<file path="config.mk">
export PLATFORM = ihp-sg13g2
export DESIGN_NAME = uart_rx_frame_sampler
export DESIGN_NICKNAME = d
export VERILOG_FILES = /design/src/rtl/uart_rx_frame_sampler.sv
export SDC_FILE = /design/constraint.sdc
export NUM_CORES = 1
export LEC_CHECK = 0
export ABC_AREA = 1
export ABC_CLOCK_PERIOD_IN_PS = 1410
export BUFFER_PORTS_ARGS = -buffer_cell sg13g2_buf_2
export CAP_MARGIN = 20
export CORE_UTILIZATION = 58
export CTS_BUF_LIST = sg13g2_buf_4 sg13g2_buf_8 sg13g2_buf_16
export CTS_CLUSTER_SIZE = 7
export DETAILED_ROUTE_END_ITERATION = 7
export GPL_TIMING_DRIVEN = 1
export PLACE_DENSITY = 0.82
export SLEW_MARGIN = 20
export SYNTH_ARGS = -nofsm -noshare
export SYNTH_HDL_FRONTEND = slang
export SYNTH_SLANG_ARGS = --single-unit
</file>
<file path="constraint.sdc">
create_clock -name clk -period 1.41 [get_ports clk]
set_input_delay 0.282 -clock clk [delete_from_list [all_inputs] [get_ports clk]]
set_output_delay 0.282 -clock clk [all_outputs]
set_load 0.02 [all_outputs]
</file>
<file path="src/rtl/uart_rx_frame_sampler.sv">
// UART receive framer: oversamples the synchronised RX line, majority-votes each bit and
// delivers LSB-first frames through a single-entry valid/ready buffer with error pulses.
module uart_rx_frame_sampler #(
    parameter int DATA_BITS  = 8,
    parameter int OVERSAMPLE = 8,
    parameter int PARITY     = 0
) (
    input  logic                 clk,
    input  logic                 reset,
    input  logic                 rx_sync,
    input  logic                 sample_tick,
    output logic                 out_valid,
    input  logic                 out_ready,
    output logic [DATA_BITS-1:0] out_payload,
    output logic                 err_frame,
    output logic                 err_parity,
    output logic                 err_overrun,
    output logic                 busy
);
    localparam int TW = $clog2(OVERSAMPLE);
    localparam int BW = $clog2(DATA_BITS + 1);
    localparam int M  = OVERSAMPLE / 2;
    localparam logic [TW-1:0] TICK_S0   = TW'(M - 1);
    localparam logic [TW-1:0] TICK_S1   = TW'(M);
    localparam logic [TW-1:0] TICK_DEC  = TW'(M + 1);
    localparam logic [TW-1:0] TICK_LAST = TW'(OVERSAMPLE - 1);
    localparam logic [BW-1:0] BIT_LAST  = BW'(DATA_BITS - 1);

    typedef enum logic [2:0] {IDLE, START, DATA, PAR, STOP} state_t;

    state_t               state, state_next;
    logic [TW-1:0]        tick_cnt;
    logic [BW-1:0]        bit_cnt;
    logic [DATA_BITS-1:0] shift_reg;
    logic [1:0]           samp;
    logic                 par_bad;
    logic                 vote, decide, wrap;
    logic                 frame_done, take, load, buf_free;

    // The live line is the third vote, so the decision lands on the M+1 tick itself.
    assign vote   = (samp[0] & samp[1]) | (samp[0] & rx_sync) | (samp[1] & rx_sync);
    assign decide = sample_tick && (tick_cnt == TICK_DEC);
    assign wrap   = sample_tick && (tick_cnt == TICK_LAST);

    always_ff @(posedge clk) begin
        if (reset)
            state <= IDLE;
        else if (sample_tick)
            state <= state_next;
    end

    always_comb begin
        state_next = state;
        case (state)
            IDLE:  if (sample_tick && !rx_sync) state_next = START;
            START: begin
                if (decide && vote)
                    state_next = IDLE;
                else if (wrap)
                    state_next = DATA;
            end
            DATA:  if (wrap && bit_cnt == BIT_LAST) state_next = (PARITY != 0) ? PAR : STOP;
            PAR:   if (wrap) state_next = STOP;
            STOP:  if (decide) state_next = IDLE;
            default: state_next = IDLE;
        endcase
    end

    always_comb begin
        busy       = (state != IDLE);
        frame_done = (state == STOP) && decide;
        take       = out_valid && out_ready;
        buf_free   = !out_valid || take;
        load       = frame_done && vote && !par_bad && buf_free;
    end

    always_ff @(posedge clk) begin
        if (reset) begin
            tick_cnt  <= '0;
            bit_cnt   <= '0;
            shift_reg <= '0;
            samp      <= '0;
            par_bad   <= 1'b0;
        end else if (sample_tick) begin
            if (state == IDLE) begin
                tick_cnt <= rx_sync ? '0 : TW'(1);
                bit_cnt  <= '0;
                par_bad  <= 1'b0;
            end else begin
                if (state_next == IDLE || wrap)
                    tick_cnt <= '0;
                else
                    tick_cnt <= tick_cnt + TW'(1);
                if (tick_cnt == TICK_S0)
                    samp[0] <= rx_sync;
                if (tick_cnt == TICK_S1)
                    samp[1] <= rx_sync;
                if (state == DATA && decide)
                    shift_reg <= {vote, shift_reg[DATA_BITS-1:1]};
                if (state == DATA && wrap)
                    bit_cnt <= (bit_cnt == BIT_LAST) ? '0 : bit_cnt + BW'(1);
                if (state == PAR && decide)
                    par_bad <= ((^shift_reg) ^ vote) != (PARITY == 2);
            end
        end
    end

    // Errors are mutually exclusive by construction, giving at most one pulse per frame.
    always_ff @(posedge clk) begin
        if (reset) begin
            out_valid   <= 1'b0;
            out_payload <= '0;
            err_frame   <= 1'b0;
            err_parity  <= 1'b0;
            err_overrun <= 1'b0;
        end else begin
            err_frame   <= frame_done && !vote;
            err_parity  <= frame_done && vote && par_bad;
            err_overrun <= frame_done && vote && !par_bad && !buf_free;
            if (load) begin
                out_valid   <= 1'b1;
                out_payload <= shift_reg;
            end else if (take) begin
                out_valid <= 1'b0;
            end
        end
    end
endmodule
</file>
== Yosys cells after proc, flatten, opt, wreduce, memory -nomap -nowiden ==
Cells that the tools add are included.

* Bitwise gates (word level): 7
* Muxes and demuxes: 17
* Equality and inequality tests: 9
* Reduce and logical (&&, ||, !) cells: 35
* Add/subtract/negate cells: 2

{| class="wikitable"
|+ Operators with widths
! cell !! number
|-
| 3-bit two-way mux || 8
|-
| 1-bit logical AND || 16
|-
| 3-bit one-hot mux with 5 select lines || 1
|-
| 3-bit == test (second input constant) || 4
|-
| 4-bit two-way mux || 3
|-
| 3-bit by 2-bit == test with 1-bit output (second input constant) || 3
|-
| 3-bit AND reduction || 3
|-
| 8-bit XOR reduction || 1
|-
| 3-bit logical NOT || 2
|-
| 2-bit nonzero test || 3
|-
| 1-bit logical NOT || 5
|-
| 1-bit two-way mux || 5
|-
| 4-bit by 1-bit adder with 4-bit output (second input constant) || 1
|-
| 4-bit by 3-bit == test with 1-bit output (second input constant) || 1
|-
| 2-bit AND reduction || 2
|-
| 3-bit by 1-bit adder with 3-bit output (second input constant) || 1
|-
| 1-bit AND || 3
|-
| 3-bit by 1-bit == test with 1-bit output (second input constant) || 1
|-
| 3-bit nonzero test || 1
|-
| 1-bit logical OR || 2
|-
| 1-bit OR || 2
|-
| 1-bit inverter || 1
|-
| 1-bit bitwise XOR || 1
|}

* Register bits: 33
* Input bits: 5

== Longest topological paths before layout ==
Gate-level depths: netlist of run 1.

* Depth in word-level cells: 10
* Depth in mapped cells: 9
* Mapped depth without buffers: 9

== Least setup slack after synthesis of run 1 ==
OpenSTA, ideal clock, no wires.

* Path type: input to register
* Start point: input port sample_tick
* End point: register out_payload[6]
* Slack: 0.306 ns
* Library setup time: 0.122 ns
* Cell stages on the path: 7
* Arrival: 0.982 ns
* Path buffers: 1
* Cells stage by stage: nand2_1 > nor3_2 > nand3_1 > nor2b_2 > buf_8 > o21ai_1 > a21oi_2

* Longest elaborated chain between the ends: 5

{| class="wikitable"
|+ RTL lines
! item !! RTL line !! RTL
|-
| start, declared || 11 || <nowiki>input logic sample_tick,</nowiki>
|-
| 1-bit logical AND || 42 || <nowiki>assign decide = sample_tick && (tick_cnt == TICK_DEC);</nowiki>
|-
| 1-bit logical AND || 71 || <nowiki>frame_done = (state == STOP) && decide;</nowiki>
|-
| 1-bit logical AND (3 in series) || 74 || <nowiki>load = frame_done && vote && !par_bad && buf_free;</nowiki>
|-
| end signal, assigned || 122 || <nowiki>out_payload <= shift_reg;</nowiki>
|-
| end, declared || 14 || <nowiki>output logic [DATA_BITS-1:0] out_payload,</nowiki>
|}

Every way passes these cells.
A chain may end at the register's enable or synchronous reset.

== Worst setup path after layout of run 1 ==
* Start point: register state[1]
* End point: register out_payload[6]

* Longest elaborated chain between the ends: 5

{| class="wikitable"
|+ RTL lines
! item !! RTL line !! RTL
|-
| start, declared || 31 || <nowiki>state_t state, state_next;</nowiki>
|-
| start signal, assigned || 49 || <nowiki>state <= state_next;</nowiki>
|-
| 3-bit == test || 71 ||
|-
| 1-bit logical AND || 71 ||
|-
| 1-bit logical AND (3 in series) || 74 ||
|}

Every way passes these cells.

==> results of run 1 <==
-- metrics by stage --
stage	power, mW	hold WS [ps]	instances
final	1.85	289	264
after global routing	1.91	290	264
after CTS	1.86	285	264
after detailed placement	1.39	280	248
after global placement	1.39	277	248
after floorplan	1.37	255	228
-- how the worst min path moves through the flow --
| stage | end | cells after the start | from | slack [ps] |
|---|---|---|---|---|
| finish | err_parity | 4 | reset | 290 |
| global placement | bit_cnt[3] | 2 | bit_cnt[3] | 280 |
| global route | err_parity | 4 | reset | 290 |
| CTS | err_parity | 4 | reset | 280 |
| detailed placement | bit_cnt[3] | 2 | bit_cnt[3] | 280 |
| floorplan | bit_cnt[3] | 2 | bit_cnt[3] | 250 |
-- critical path: stages (launching register included) --
cell and delay (ps):
dfrbpq_1 240, inv_4 50, nand3_1 180, nor2_2 80, nand3_1 140, nor2b_2 80, buf_1 180, o21ai_1 110
a21oi_2 60
-- layout by cell type (no fill, tap or decap), drive strengths merged, types with 2 or more instances in the layout --
cell    count
a21oi      28
o21ai      22
tiehi      33
nand2b      2
nor4        2
xnor2       6
dfrbpq     33
inv        35
buf        35
nand2      15
nor2       21
nor2b       4
nand3      12
xor2        3
nor3       10
-- synthesized netlist by cell type (all sizes together) --
cell type | instances | area, um^2
nand2 | 15 | 112
nand2b | 2 | 18.1
nor4 | 2 | 21.8
nor2 | 21 | 160
a21oi | 28 | 270
nand3b | 1 | 12.7
nor2b | 4 | 39.9
dfrbpq | 33 | 1620
nand4 | 1 | 10.9
inv | 28 | 161
xor2 | 3 | 43.5
xnor2 | 6 | 87.1
buf | 6 | 68.9
o21ai | 22 | 200
nand3 | 12 | 109
nor3 | 10 | 105
and2 | 1 | 9.07
tiehi | 1 | 7.26
-- final cells by class --
class                      count  area, um^2
timing repair buffer          26         221
multi-input combinational    128        1200
clock inverter                 7        38.1
clock buffer                   9         131
tie                           33         240
inverter                      28         161
fill                         269        1290
sequential                    33        1620
-- report_power, final --
group	total (mW)	internal, mW	switching, mW
clock network	0.475	0.248	0.226
registers	1.29	1.28	0.0107
logic	0.0867	0.0273	0.0594
total	1.85	1.55	0.297
-- per-layer routing --
| metal | track usage [%] | part of all wire, % | vias to the layer above | wire, um |
|---|---|---|---|---|
| Metal4 | 0 | 1.5 | 0 | 70 |
| Metal2 | 15.5 | 51 | 581 | 2390 |
| Metal3 | 10.2 | 47 | 11 | 2180 |
| Metal5 | 0 | 0 | - | 0 |
| Metal1 | - | - | 767 | - |
-- kinds of logic (layout without fill, tap and decap cells) --
kind of cell | after synthesis | after routing | share of synthesized area, %
AOI/OAI and AO/OA | 50 | 50 | 15.4
xor gates and xnor gates | 9 | 9 | 4.28
buffers and inverters | 34 | 70 | 7.55
DFF | 33 | 33 | 52.9
other | 1 | 33 | 0.238
and+or+nand+nor | 69 | 69 | 19.6
==> reports/results.txt, run 1 <==
ant diodes = 0
DIE HEIGHT = 108 um
first-pass GRT wire length = 7680 um
Core Util, Final = 73.6%
vias in the first global route = 1377
final net count = 264
H-tree levels = 3
total grt overflow = 0
Yosys warning total = 1
GRT Overall Usage = 6.28%
Final GP Congestion = 0.454
initial antenna violation count = 0
WP data arrival = 1340 ps
Setup TNS Final = 0 ps
R2R Path End = out_payload[6]
later-pin clock latency in the skew report = 220 ps
routed wire length = 4640 um
Worst Skew = 4.06 ps
HPWL Detailed = 3680 um
final setup fails = 0
final period utilization = 87.8%
Worst-path clk slew = 40 ps
status = finished, final reports clean
mapped cell area = 3050 um^2
# rows = 18
Max clock buf depth = 2
Max Fanout on Critical Path = 8
register bit count reported by yosys = 33
TAP cells = 0
die width = 108 um
Syn Inst Count = 196
area of the core = 4900 um^2
flop2flop setup slack = 170 ps
final instance area = 3610 um^2
Final Max Slew Viols = 0
fin worst setup slack = 172 ps
ANT nets after route = 0
DR WL/cell = 17.6 um
required time of the worst setup path = 1510 ps
port bufs = 17
unrepaired setup endpoints after global routing = false
achievable frequency = 808 MHz
Slew @ Worst Pin = 258 ps
Avg Inst Size Synth = 15.6 um^2
cts hold-fix bufs = 0
Critical path destination = out_payload[6]
drt drc = 0
initial core utilization = 62.3%
initial DRC count = 41
Hold Vio Cnt, Final = 0
DIE AREA = 11600 um^2
Power Density = 513 nW/um^2
maxcap violations = 0
CTS tree = done
VDD IR-drop max = 4400 uV
count of clock tree sinks = 33
P_leak = 87.6 nW
Placed Area = 3440 um^2
Critical Path Sink Type = flip-flop
r2r worst-path depth = 8
pre-CTS setup slack = 93.5 ps
CTS Buf Count = 9
reg-to-reg critical path startpoint = state[1]
max-fanout violation count = 0
Setup Buffers After CTS = 0
proportion of layout cells with a drive suffix above 1 = 14.8%
routed vias = 1359
area added between synthesis and finish = 18.1%
crit start category = flip-flop
worst hold path type = input port to flip-flop
Setup CP Type = flip-flop to flip-flop
min cycle time layout = 1240 ps
Setup crit start = state[1]
clk root buf = buf_4
Post-CTS Resized = 0
sequential element share of the synthesized area = 52.9%
Relative slew margins = 89.7%
vias per cell = 5.15
Distinct cells, synth = 28
largest net degree at the start of global routing = 9
drt pass-1 iters = 4
Ports = 18
No activity file was read; power rests on OpenSTA's default activity.
==> inputs of run 2 (changes only) <==
--- a/config.mk
+++ b/config.mk
@@ -9,12 +9,14 @@
 export ABC_CLOCK_PERIOD_IN_PS = 1410
 export BUFFER_PORTS_ARGS = -buffer_cell sg13g2_buf_2
 export CAP_MARGIN = 20
-export CORE_UTILIZATION = 58
+export CELL_PAD_IN_SITES_DETAIL_PLACEMENT = 1
+export CELL_PAD_IN_SITES_GLOBAL_PLACEMENT = 1
+export CORE_UTILIZATION = 46
 export CTS_BUF_LIST = sg13g2_buf_4 sg13g2_buf_8 sg13g2_buf_16
 export CTS_CLUSTER_SIZE = 7
 export DETAILED_ROUTE_END_ITERATION = 7
 export GPL_TIMING_DRIVEN = 1
-export PLACE_DENSITY = 0.82
+export PLACE_DENSITY = 0.81
 export SLEW_MARGIN = 20
 export SYNTH_ARGS = -nofsm -noshare
 export SYNTH_HDL_FRONTEND = slang
==> run 2 against run 1 <==
Net effect:
- combinational power grew 6.1%
- clock skew is 1.8 ps higher
- non-clock buffer count increased by 4
- flip-flop and latch count unchanged
- first-iteration DRC count rose by 46%
- via count grew 2.6%
==> reports/results.txt, run 2 (synthesis results as in run 1) <==
hold path start = rx_sync
HPWL Detailed = 4300 um (+17%)
ant diodes = 0 (unchanged)
# rows = 21 (+3)
VDD IR-drop max = 2780 uV (-37%)
vias per cell = 5.20 (+1.0%)
Relative slew margins = 89.3% (-0.37 points)
area of the core = 6440 um^2 (+31%)
CTS tree = done
crit start category = flip-flop
count of clock tree sinks = 33 (unchanged)
port bufs = 17 (unchanged)
status = finished, final reports clean
Max clock buf depth = 2 (unchanged)
total grt overflow = 0 (unchanged)
Setup crit start = tick_cnt[0]
maxcap violations = 0 (unchanged)
Setup TNS Final = 0 ps (unchanged)
CTS Buf Count = 9 (unchanged)
Finished Layout Cells = 268 (+1.5%)
achievable frequency = 765 MHz (-5.3%)
ANT nets after route = 0 (unchanged)
Metal3 Routed Length = 2400 um (+10%)
initial DRC count = 60 (+46%)
Ports = 18 (unchanged)
Worst Skew = 5.85 ps (+1.79 ps)
DR WL/cell = 20.4 um (+16%)
vias in the first global route = 1493 (+8.4%)
first-pass GRT wire length = 9010 um (+17%)
Metal4 routed WL = 35 um (-50%)
drt drc = 0 (unchanged)
Metal3 track demand over resource = 9.43% (-0.76 points)
Final GP Congestion = 0.460 (+1.3%)
Post-CTS Resized = 0 (unchanged)
Worst-path clk slew = 40 ps (about the same)
Power Density = 515 nW/um^2 (+0.34%)
initial core utilization = 47.4% (-15 points)
worst hold path type = input port to flip-flop
final period utilization = 92.7% (+4.9 points)
reg-to-reg critical path startpoint = tick_cnt[0]
Max Fanout on Critical Path = 8 (unchanged)
Slew @ Worst Pin = 268 ps (+9.34 ps)
Metal4 usage = 0% (unchanged)
initial antenna violation count = 0 (unchanged)
die width = 116 um (+8.3%)
required time of the worst setup path = 1510 ps (about the same)
final hold slack = 282 ps (-7.01 ps)
Setup CP Type = flip-flop to flip-flop
Setup Buffers After CTS = 0 (unchanged)
drt pass-1 iters = 4 (unchanged)
most frequent cells in the layout = 33 x dfrbpq_1, 33 x tiehi, 32 x inv_1, 25 x a21oi_1, 22 x o21ai_1
placed cell count = 252 (+1.6%)
routed wire length = 5460 um (+18%)
P_leak = 160 nW (+82%)
unrepaired setup endpoints after global routing = false
DIE AREA = 13600 um^2 (+17%)
area added between synthesis and finish = 19.0%
clk root buf = buf_4
Final Max Slew Viols = 0 (unchanged)
GRT Overall Usage = 6.08% (-0.20 points)
final setup fails = 0 (unchanged)
Core Util, Final = 56.4% (-17 points)
WL Metal2 = 3020 um (+26%)
GR Util Metal2 = 15.7% (+0.17 points)
routed vias = 1394 (+2.6%)
TAP cells = 0 (unchanged)
min cycle time layout = 1310 ps (+69.4 ps)
final net count = 268 (+1.5%)
cts hold-fix bufs = 0 (unchanged)
H-tree levels = 3 (unchanged)
max-fanout violation count = 0 (unchanged)
Hold Vio Cnt, Final = 0 (unchanged)
DIE HEIGHT = 116 um (+8.3%)
busiest grt layer = Metal2
later-pin clock latency in the skew report = 230 ps (about the same)
proportion of layout cells with a drive suffix above 1 = 14.2% (-0.59 points)
largest net degree at the start of global routing = 9 (unchanged)
Critical Path Sink Type = flip-flop
WP data arrival = 1410 ps (+70 ps)
[run 2: final timing paths]
kind              depth (start not counted)  slack (ps)             end
setup / recovery                          7         100  out_payload[7]
hold reg to reg                           2         280      bit_cnt[3]
setup reg to reg                          7         100  out_payload[7]
hold / removal                            3         280         samp[0]
[run 2: cell type report]
type                            instances  area [um^2]
Sequential cell                        33         1620
Inverter                               28          161
Fill cell                             471         2810
Clock inverter                          7         38.1
Clock buffer                            9          131
Tie cell                               33          240
Multi-Input combinational cell        128         1200
Timing Repair Buffer                   30          249
[run 2: power breakdown]
group          switching (mW)  internal [mW]
Combinational          0.0630         0.0289
Clock                   0.241          0.248
Sequential             0.0119           1.28
Total                   0.315           1.56
[run 2: worst max-delay path, cell delays in order (launching register included)]
cell	delay, ps
dfrbpq_1	250
nand2_1	120
nor3_2	130
nand3_1	200
nor2b_2	90
buf_1	200
o21ai_1	120
a21oi_2	80
[run 2: through the flow]
stage	worst slack, ps	total power [mW]	area [um^2]
2_1_floorplan	306	1.37	3290
3_3_place_gp	93.1	1.39	3470
3_5_place_dp	0.199	1.40	3470
4_1_cts	101	1.89	3630
5_1_grt	6.29	1.94	3630
6_report	103	1.87	3630
[run 2: layer usage]
metal   share of wire (%)  up-vias
Metal1                  -      777
Metal2                 55      603
Metal3                 44       14
Metal4               0.64        0
Metal5                  0        -
